## src/rtl/capi_mmio_pkg.sv

```systemverilog
// rtl/capi_mmio_pkg.sv - shared types, constants and helpers for the CAPI MMIO controller
//
// Purpose : FSM state encoding, default timeout, read-error data pattern and the
//           odd-parity helper used on the ah_mmdata return path.
// Ports   : none (package)
package capi_mmio_pkg;

  typedef enum logic [1:0] {
    IDLE = 2'd0,
    REQ  = 2'd1,
    CFG  = 2'd2,
    RESP = 2'd3
  } mmio_state_e;

  localparam int          DEF_TIMEOUT = 255;
  localparam logic [63:0] RD_ERR_DATA = 64'hFFFF_FFFF_FFFF_FFFF;

  // Odd parity: result makes the total count of ones (data + parity) odd.
  function automatic logic odd_par(input logic [63:0] d);
    return ~^d;
  endfunction

endpackage

```

## src/rtl/capi_mmio_sw_mux.sv

```systemverilog
// rtl/capi_mmio_sw_mux.sv - single-word read data steering mux
//
// Purpose : Replicates the addressed 32-bit word onto both halves of the MMIO
//           return bus for single-word reads; doubleword data passes through.
// Ports   : i_data   [0:63] captured read data (big-endian bit numbering)
//           i_dw            1 = doubleword access
//           i_ad_lsb        word address bit 23 (1 selects word [0:31])
//           o_data   [0:63] steered data
module capi_mmio_sw_mux (
  input  logic [0:63] i_data,
  input  logic        i_dw,
  input  logic        i_ad_lsb,
  output logic [0:63] o_data
);

  always_comb begin
    if (i_dw) begin
      o_data = i_data;
    end else if (i_ad_lsb) begin
      o_data = {i_data[0:31], i_data[0:31]};
    end else begin
      o_data = {i_data[32:63], i_data[32:63]};
    end
  end

endmodule

```

## src/rtl/capi_mmio_ctl.sv

```systemverilog
// rtl/capi_mmio_ctl.sv - PSL MMIO request sequencer onto NTGT AFU register targets
//
// Purpose : Captures one MMIO request, decodes the target from the upper address
//           bits, runs a t_val/t_ack handshake with a timeout, steers and parity-
//           protects the read data and pulses ah_mmack.
// Ports   : clk, reset_n                     clock, async active-low reset
//           ha_mm{val,cfg,rnw,dw,ad,data}    PSL MMIO request
//           ah_mm{ack,data,datapar}          registered completion to PSL
//           t_{val,rnw,dw,ad,wdata}          registered target request
//           t_ack, t_rdata                   target completion and read data
//           to_err, prot_err, to_cnt         sticky error flags / timeout count
module capi_mmio_ctl
  import capi_mmio_pkg::*;
#(
  parameter int NTGT    = 4,
  parameter int SELW    = 2,
  parameter int TIMEOUT = DEF_TIMEOUT,
  parameter int TOW     = 16
) (
  input  logic               clk,
  input  logic               reset_n,
  input  logic               ha_mmval,
  input  logic               ha_mmcfg,
  input  logic               ha_mmrnw,
  input  logic               ha_mmdw,
  input  logic [0:23]        ha_mmad,
  input  logic [0:63]        ha_mmdata,
  output logic               ah_mmack,
  output logic [0:63]        ah_mmdata,
  output logic               ah_mmdatapar,
  output logic [0:NTGT-1]    t_val,
  output logic               t_rnw,
  output logic               t_dw,
  output logic [0:23]        t_ad,
  output logic [0:63]        t_wdata,
  input  logic [0:NTGT-1]    t_ack,
  input  logic [0:64*NTGT-1] t_rdata,
  output logic               to_err,
  output logic               prot_err,
  output logic [0:7]         to_cnt
);

  mmio_state_e     r_state;
  mmio_state_e     w_state_nxt;

  logic            r_rnw;
  logic            r_dw;
  logic [0:23]     r_ad;
  logic [0:63]     r_wdata;
  logic [0:NTGT-1] r_t_val;
  logic [TOW-1:0]  r_timer;
  logic            r_ack;
  logic [0:63]     r_ah_data;
  logic            r_ah_par;
  logic            r_to_err;
  logic            r_prot_err;
  logic [7:0]      r_to_cnt;

  logic [SELW-1:0] w_sel;
  logic            w_sel_ack;
  logic            w_timeout;
  logic            w_enter_resp;
  logic [0:NTGT-1] w_onehot;
  logic [0:63]     w_cap;
  logic [0:63]     w_steer;
  logic [0:63]     w_resp_data;

  assign w_sel     = r_ad[0 +: SELW];
  assign w_sel_ack = t_ack[w_sel];
  // An ack in the final REQ cycle takes priority over the timeout.
  assign w_timeout = (r_state == REQ) && !w_sel_ack && (r_timer == TOW'(TIMEOUT - 1));

  // State register
  always_ff @(posedge clk or negedge reset_n) begin
    if (!reset_n) begin
      r_state <= IDLE;
    end else begin
      r_state <= w_state_nxt;
    end
  end

  // Next-state logic
  always_comb begin
    w_state_nxt = r_state;
    case (r_state)
      IDLE:    if (ha_mmval) w_state_nxt = ha_mmcfg ? CFG : REQ;
      REQ:     if (w_sel_ack || w_timeout) w_state_nxt = RESP;
      CFG:     w_state_nxt = RESP;
      RESP:    w_state_nxt = IDLE;
      default: w_state_nxt = IDLE;
    endcase
  end

  // Output-side combinational values feeding the registered outputs
  always_comb begin
    w_onehot = '0;
    w_onehot[ha_mmad[0 +: SELW]] = 1'b1;
    w_enter_resp = (w_state_nxt == RESP);
    // Config space is unimplemented, so CFG captures zero.
    w_cap = '0;
    if (r_state == REQ) begin
      w_cap = w_sel_ack ? t_rdata[64*w_sel +: 64] : RD_ERR_DATA;
    end
    w_resp_data = r_rnw ? w_steer : '0;
  end

  capi_mmio_sw_mux u_sw_mux (
    .i_data   (w_cap),
    .i_dw     (r_dw),
    .i_ad_lsb (r_ad[23]),
    .o_data   (w_steer)
  );

  // Request capture, target handshake, timer, completion and error flags
  always_ff @(posedge clk or negedge reset_n) begin
    if (!reset_n) begin
      r_rnw      <= 1'b0;
      r_dw       <= 1'b0;
      r_ad       <= '0;
      r_wdata    <= '0;
      r_t_val    <= '0;
      r_timer    <= '0;
      r_ack      <= 1'b0;
      r_ah_data  <= '0;
      r_ah_par   <= 1'b0;
      r_to_err   <= 1'b0;
      r_prot_err <= 1'b0;
      r_to_cnt   <= '0;
    end else begin
      r_ack <= w_enter_resp;
      if (w_enter_resp) begin
        r_ah_data <= w_resp_data;
        r_ah_par  <= odd_par(w_resp_data);
      end
      if (r_state == IDLE && ha_mmval) begin
        r_rnw   <= ha_mmrnw;
        r_dw    <= ha_mmdw;
        r_ad    <= ha_mmad;
        r_wdata <= ha_mmdata;
        if (!ha_mmcfg) begin
          r_t_val <= w_onehot;
        end
      end
      if (r_state == REQ && (w_sel_ack || w_timeout)) begin
        r_t_val <= '0;
      end
      if (r_state == REQ) begin
        r_timer <= r_timer + TOW'(1);
      end else begin
        r_timer <= '0;
      end
      if (w_timeout) begin
        r_to_err <= 1'b1;
        if (r_to_cnt != 8'hFF) begin
          r_to_cnt <= r_to_cnt + 8'd1;
        end
      end
      if (ha_mmval && r_state != IDLE) begin
        r_prot_err <= 1'b1;
      end
    end
  end

  assign ah_mmack     = r_ack;
  assign ah_mmdata    = r_ah_data;
  assign ah_mmdatapar = r_ah_par;
  assign t_val        = r_t_val;
  assign t_rnw        = r_rnw;
  assign t_dw         = r_dw;
  assign t_ad         = r_ad;
  assign t_wdata      = r_wdata;
  assign to_err       = r_to_err;
  assign prot_err     = r_prot_err;
  assign to_cnt       = r_to_cnt;

endmodule

```

## config.mk

```make
export PLATFORM = asap7
export DESIGN_NAME = capi_mmio_ctl
export DESIGN_NICKNAME = d
export VERILOG_FILES = /design/src/rtl/capi_mmio_pkg.sv /design/src/rtl/capi_mmio_sw_mux.sv /design/src/rtl/capi_mmio_ctl.sv
export SDC_FILE = /design/constraint.sdc
export NUM_CORES = 1
export LEC_CHECK = 0
export ABC_AREA = 1
export BUFFER_PORTS_ARGS = -buffer_cell BUFx2_ASAP7_75t_R
export CORE_UTILIZATION = 30
export CORNER = BC
export DETAILED_ROUTE_END_ITERATION = 16
export GPL_ROUTABILITY_DRIVEN = 0
export PLACE_DENSITY_LB_ADDON = 0.1
export SETUP_SLACK_MARGIN = 2.0
export SLEW_MARGIN = 0
export SYNTH_ARGS = -nofsm -noshare
export SYNTH_HDL_FRONTEND = slang
export SYNTH_SLANG_ARGS = --single-unit
```

## constraint.sdc

```tcl
# times in ps, capacitances in fF
create_clock -name clk -period 510 [get_ports clk]
set_input_delay 102 -clock clk [delete_from_list [all_inputs] [get_ports clk]]
set_output_delay 102 -clock clk [all_outputs]
set_load 1 [all_outputs]
```

==> metrics.cfg, run 1 <==
[timing]
whs_ps = 37.36
finalSetupViolCount = 0
finClkSkew_ps = 11.31
fin_crit_sh_pct = 89.52
worst_slew_pin_slew_ps = 301.5
final_max_slew_viol_count = 0
slew_headroom_pct = 5.789
finalSetupTns_ps = 0
hold_viol = 0
fin_crit_ps = 456.6
layout_setup_ws_ps = 53.45
rsz0062_at_grt = no
fmax_mhz = 2190

[floorplanning]
dieHeight_um = 30.44
io_pins = 524
dieArea_um2 = 926.7
num_rows = 105
core-area_um2 = 805.3
chipWidth_um = 30.44
start_util_pct = 30.14

[setup_path]
worstPathRequired_ps = 560
reg2reg_from = r_state[1]$_DFF_PN0_
path_class = register to register
rr_worst_depth = 14
rrSetupSlack_ps = 53
crit_arrival_ps = 507
cp-end-kind = register
r2r-end = ah_mmdatapar$_DFFE_PN0P_
worstPathMaxFanout = 54
crit_path_start_kind = register

[clocking]
numCtsBuffers = 17
root_buffer = BUFx8
clockBufferDepth = 2
postCtsHoldBufs = 0
clk_pin_slew_ps = 13
cts_setup_buffers = 0
cts_tree = done
cts_resized = 0
htree_num_levels = 4
clkLatencyLatePin_ps = 68
cts.sinks = 188

[worst_hold_path]
min_to = to_err$_DFFE_PN0P_
hp-start = to_err$_DFFE_PN0P_
holdPathStages = 1
min_path_type = register to register

[synthesis]
synth-seq-area-share_pct = 29.36
synth.distinct_cells = 35
syn_inst = 2033
synth_area_um2 = 242.7
synthArstFlopShare_pct = 100.0
synth_common_cells = NOR2x1 (333), INVx1 (286), NAND2x1 (268)
synth.area.top_cells = DFFASRHQNx1 (29%), NOR2x1 (12%), AOI21x1 (11%)
yosysMostFrequentCell = NOR2x1
synth_top_cell_by_area = DFFASRHQNx1
yosysWarnings = 1
synth_top_area_share_pct = 29.36
synth_ff_type = DFFASRHQNx1
ys_ff_latch = 188
avgSynthCellArea_um2 = 0.1194

[final_layout]
drive_above_1_share_pct = 26.98
instances_no_fill = 2943
nNetsFinal = 3021
utilization_pct = 36.85
diodes = 0
stdcell_area_um2 = 296.7
syn2layout_area_growth_pct = 22.27

[placement]
dp_hpwl_mm = 6.280
dp_slack_ps = 75.19
place_inst = 2911
place_area_um2 = 287.6
portBuffers = 523

[drt]
vias = 19730
highest_layer = M6
dr_wl_m4_um = 871
final_antenna_net_count = 0
drc = 0
wl_per_cell_um = 2.627
wirelength_mm = 7.732
avgViaCountPerCell = 6.704
routed-wl-m3_mm = 3.145
wl_m2_mm = 3.246
drt_iter0_drc = 287
firstDrtPassIters = 4

[global_routing]
track_usage_pct = 9.947
grt_pass1_vias = 18170
grt_max_degree = 96
grt_pass1_wl_mm = 11.26
grt-ovfl-total = 0

[pwr]
vdd_drop_max_v = 0.008490
p_leak_nw = 149.6
power_mw = 6.528
cellPowerDensity_nw_per_um2 = 22000

[status]
run_status = finished, final reports clean

[run]
cap_violations = 0

power by group:
group          internal, mW  switching, mW  total, mW
sequential            0.806          0.139      0.945
clock                 0.337          0.295      0.632
combinational          2.03           2.92       4.95
worst max-delay path, stage by stage (launching register included):
cell         delay, ps
DFFASRHQNx1         48
INVx1               18
NOR2x2              24
BUFx6f              25
OAI21x1             38
AND2x2              28
OAI21x1             15
NAND2x1             16
XOR2x1              25
XOR2x2              30
XOR2x1              19
XOR2x1              24
XOR2x1              19
NAND2x1              9
AOI21x1              8
layout by cell type, fill, tap and decap left out, types with 2 or more instances in the layout:
master	synthesis	final
OAI21x1	206	206
XOR2x2	26	26
BUFx6f	21	18
OA21x2	48	48
NOR2x1	333	332
AND3x1	28	28
AO21x1	165	165
OR2x2	15	15
OR5x1	3	3
CKINVDCx8	0	5
TIEHIx1	1	188
CKINVDCx10	0	2
XNOR2x1	4	4
XNOR2x2	4	4
NAND2x1	268	267
INVx4	1	4
INVx1	286	282
BUFx2	77	522
NOR2x2	2	3
BUFx16f	0	16
OR4x1	8	8
INVx2	2	5
XOR2x1	20	20
AOI21x1	225	225
NAND3x1	17	17
AND2x2	16	16
OAI22x1	17	17
DFFASRHQNx1	188	188
INVx5	0	3
BUFx3	18	28
AO32x1	4	4
cell families after synthesis:
kind of cell / Yosys count / synth area share (%)
simple gates: 693 / 25.64
other cells: 1 / 0.01802
buf+inv: 432 / 11.37
flops: 188 / 29.36
xor+xnor: 54 / 3.713
compound gates: 665 / 29.89
state kept, by name, indices dropped and copies added (netlist names), 2 cells and up:
name	count
ah_mmdata	64
t_wdata	64
t_ad	24
r_timer	16
to_cnt	8
t_val	4
r_state	2
cell type report:
type,count,area [um2]
Sequential cell,188,71.27
Fill cell,4275,508.5
Clock buffer,17,5.307
Tap cell,263,7.669
Multi-Input combinational cell,1412,143.9
Timing Repair Buffer,570,43.67
Clock inverter,15,3.835
Inverter,290,12.87
Tie cell,188,8.223
metal layers:
layer | up-vias | track usage, %
M3 | 1198 | 16.76
M1 | 7484 | -
M4 | 337 | 4.964
M7 | - | 0
M2 | 10710 | 23.97
M5 | 2 | 3.701
M6 | 0 | 0.03358
how the worst max path moves through the flow:
stage                          from                       end  slack [ps]  cells after the start
6_report       r_state[1]$_DFF_PN0_  ah_mmdatapar$_DFFE_PN0P_          53                     14
5_1_grt        r_state[1]$_DFF_PN0_  ah_mmdatapar$_DFFE_PN0P_          49                     14
4_1_cts         t_ad[1]$_DFFE_PN0P_  ah_mmdatapar$_DFFE_PN0P_          67                     17
3_5_place_dp               t_ack[1]  ah_mmdatapar$_DFFE_PN0P_          75                     18
3_3_place_gp               t_ack[1]  ah_mmdatapar$_DFFE_PN0P_          73                     18
2_1_floorplan              t_ack[2]  ah_mmdatapar$_DFFE_PN0P_         146                     17
No activity file was read; power rests on OpenSTA's default activity.
==> run 2: changes to the inputs <==
Settings changed: ABC_AREA 1 to unset, TNS_END_PERCENT set to 30.
==> run 2 against run 1 <==
  * Global-route usage grew 0.63 points
  * Sequential cell count unchanged
  * Total power down 7.9%
  * Synthesized area down 6.9%
  * Setup slack improved by 9.2 ps
  * Synthesized cell count is 20% lower
==> metrics.cfg, run 2 <==
[status]
run_status = finished, final reports clean  ; unchanged

[placement]
portBuffers = 523  ; unchanged
place_inst = 2474  ; was 2911
dp_slack_ps = 101.6  ; was 75.19 ps
place_area_um2 = 273.2  ; was 287.6 um2
dp_hpwl_mm = 6.294  ; was 6.280 mm

[synthesis]
syn_inst = 1618  ; was 2033
synth-seq-area-share_pct = 31.53  ; was 29.36%
synth_common_cells = AND2x2 (238), INVx1 (193), DFFASRHQNx1 (188)  ; was NOR2x1 (333), INVx1 (286), NAND2x1 (268)
yosysMostFrequentCell = AND2x2  ; was NOR2x1
synth_area_um2 = 226.0  ; was 242.7 um2
synth_top_cell_by_area = DFFASRHQNx1  ; unchanged
synth.area.top_cells = DFFASRHQNx1 (32%), AO211x2 (13%), AND2x2 (9.2%)  ; was DFFASRHQNx1 (29%), NOR2x1 (12%), AOI21x1 (11%)
yosysWarnings = 1  ; unchanged
ys_ff_latch = 188  ; unchanged
avgSynthCellArea_um2 = 0.1397  ; was 0.1194 um2
synthArstFlopShare_pct = 100.0  ; unchanged
synth_top_area_share_pct = 31.53  ; was 29.36%
synth_ff_type = DFFASRHQNx1  ; unchanged
synth.distinct_cells = 32  ; was 35

[final_layout]
drive_above_1_share_pct = 51.66  ; was 26.98%
syn2layout_area_growth_pct = 25.00  ; was 22.27%
instances_no_fill = 2506  ; was 2943
multi_input_area_um2 = 135.2  ; was 143.9 um2
diodes = 0  ; unchanged
mostFrequentLayoutCells = BUFx2 (522), AND2x2 (238), INVx1 (193), DFFASRHQNx1 (188), TIEHIx1 (188)  ; was BUFx2 (522), NOR2x1 (332), INVx1 (282), NAND2x1 (267), AOI21x1 (225)
fillers = 3854  ; was 4275
final_common_cell = BUFx2  ; unchanged
utilization_pct = 37.85  ; was 36.85%
ff_latch_area_um2 = 71.27  ; unchanged
stdcell_area_um2 = 282.6  ; was 296.7 um2
nNetsFinal = 2594  ; was 3021

[floorplanning]
chipWidth_um = 29.45  ; was 30.44 um
core-area_um2 = 746.6  ; was 805.3 um2
dieArea_um2 = 867.2  ; was 926.7 um2
start_util_pct = 30.28  ; was 30.14%
dieHeight_um = 29.45  ; was 30.44 um
io_pins = 524  ; unchanged
num_rows = 101  ; was 105

[timing]
layout_setup_ws_ps = 62.68  ; was 53.45 ps
slew_headroom_pct = 39.10  ; was 5.789%
finalSetupViolCount = 0  ; unchanged
fmax_mhz = 2236  ; was 2190 MHz
whs_ps = 40.53  ; was 37.36 ps
final_max_slew_viol_count = 0  ; unchanged
hold_viol = 0  ; unchanged
worst_slew_pin_slew_ps = 194.9  ; was 301.5 ps
finalSetupTns_ps = 0  ; unchanged
finClkSkew_ps = 18.96  ; was 11.31 ps
fin_crit_ps = 447.3  ; was 456.6 ps
fin_crit_sh_pct = 87.71  ; was 89.52%
rsz0062_at_grt = no  ; unchanged

[drt]
final_antenna_net_count = 0  ; unchanged
wl_per_cell_um = 3.123  ; was 2.627 um
avgViaCountPerCell = 7.365  ; was 6.704
firstDrtPassIters = 4  ; unchanged
drc = 0  ; unchanged
vias = 18460  ; was 19730
wirelength_mm = 7.827  ; was 7.732 mm
drt_iter0_drc = 429  ; was 287

[setup_path]
cp-end-kind = register  ; unchanged
rr_worst_depth = 12  ; was 14
crit_path_start_kind = register  ; unchanged
worstPathRequired_ps = 563  ; was 560 ps
worstPathMaxFanout = 80  ; was 54
path_class = register to register  ; unchanged
crit_arrival_ps = 501  ; was 507 ps

[worst_hold_path]
min_path_type = register to register  ; unchanged
holdPathStages = 1  ; unchanged

[clocking]
cts_setup_buffers = 0  ; unchanged
cts.sinks = 188  ; unchanged
cts_tree = done  ; unchanged
numCtsBuffers = 17  ; unchanged
root_buffer = BUFx8  ; unchanged
postCtsHoldBufs = 0  ; unchanged
cts_resized = 0  ; unchanged
clkLatencyLatePin_ps = 73  ; was 68 ps
clockBufferDepth = 2  ; unchanged
htree_num_levels = 4  ; unchanged
clk_pin_slew_ps = 17  ; was 13 ps

[global_routing]
grt_pass1_vias = 17120  ; was 18170
grt-ovfl-total = 0  ; unchanged
grt_pass1_wl_mm = 10.97  ; was 11.26 mm
grt_max_degree = 106  ; was 96
track_usage_pct = 10.58  ; was 9.947%

[pwr]
power_mw = 6.014  ; was 6.528 mW
vdd_drop_max_v = 0.01072  ; was 0.008490 V
cellPowerDensity_nw_per_um2 = 21280  ; was 22000 nW/um2
p_leak_nw = 138.5  ; was 149.6 nW

[run]
cap_violations = 0  ; unchanged

[run 2: cell types whose count changed after synthesis, sizes merged, moves of 39 or more]
| cell | before | now |
|---|---|---|
| AO211 | 0 | 129 |
| AND2 | 16 | 238 |
| NOR2 | 335 | 72 |
| INV | 290 | 196 |
| AOI211 | 0 | 118 |
| XOR2 | 46 | 3 |
| NAND2 | 268 | 62 |
| OA33 | 0 | 60 |
| AOI21 | 225 | 0 |
| OR3 | 1 | 40 |
| OAI21 | 206 | 8 |
[run 2: critical path: stages (launching register included)]
cell,delay (ps)
DFFASRHQNx1,66
INVx6,32
BUFx24,32
AOI211x1,29
OA33x2,41
OR3x1,25
OA211x2,29
AO211x2,19
OA211x2,27
OA21x2,19
XNOR2x1,19
OR3x1,24
AO31x2,14
[run 2: report_power, final]
part           internal (mW)  switching (mW)
sequential             0.849           0.121
clock                  0.343           0.306
combinational           2.24            2.16
total                   3.43            2.58
[run 2: worst paths after layout]
path                                       start                       end  slack, ps
max                          t_ad[1]$_DFFE_PN0P_  ah_mmdatapar$_DFFE_PN0P_         63
min in group asynchronous                reset_n     r_timer[10]$_DFF_PN0_         53
max in group asynchronous                reset_n   t_wdata[17]$_DFFE_PN0P_        347
min reg2reg                to_cnt[0]$_DFFE_PN0P_     to_cnt[0]$_DFFE_PN0P_         41
min                        to_cnt[0]$_DFFE_PN0P_     to_cnt[0]$_DFFE_PN0P_         41
max reg2reg                  t_ad[1]$_DFFE_PN0P_  ah_mmdatapar$_DFFE_PN0P_         63
[run 2: routing by layer]
| layer | global-route usage (%) | routed length, um | up-vias | part of all wire (%) |
|---|---|---|---|---|
| M1 | - | - | 6817 | - |
| M5 | 3.684 | 432 | 2 | 5.5 |
| M2 | 22.85 | 2933 | 10180 | 37 |
| M6 | 0 | 0 | 0 | 0 |
| M4 | 5.599 | 940 | 312 | 12 |
| M7 | 0 | 0 | - | 0 |
| M3 | 20.08 | 3520 | 1142 | 45 |
[run 2: area by class of cell]
| type | count | share of cell area (%) |
|---|---|---|
| Clock buffer | 17 | 1.878 |
| Clock inverter | 15 | 1.419 |
| Timing Repair Buffer | 558 | 15.02 |
| Sequential cell | 188 | 25.22 |
| Tie cell | 188 | 2.910 |
| Tap cell | 253 | 2.611 |
| Inverter | 196 | 3.080 |
| Multi-Input combinational cell | 1091 | 47.86 |
[run 2: logic make-up after synthesis]
| kind of cell | synth area share (%) |
|---|---|
| compound gates | 38.25 |
| xor+xnor | 2.773 |
| buf+inv | 8.636 |
| flops | 31.53 |
| other cells | 0.01935 |
| simple gates | 18.80 |
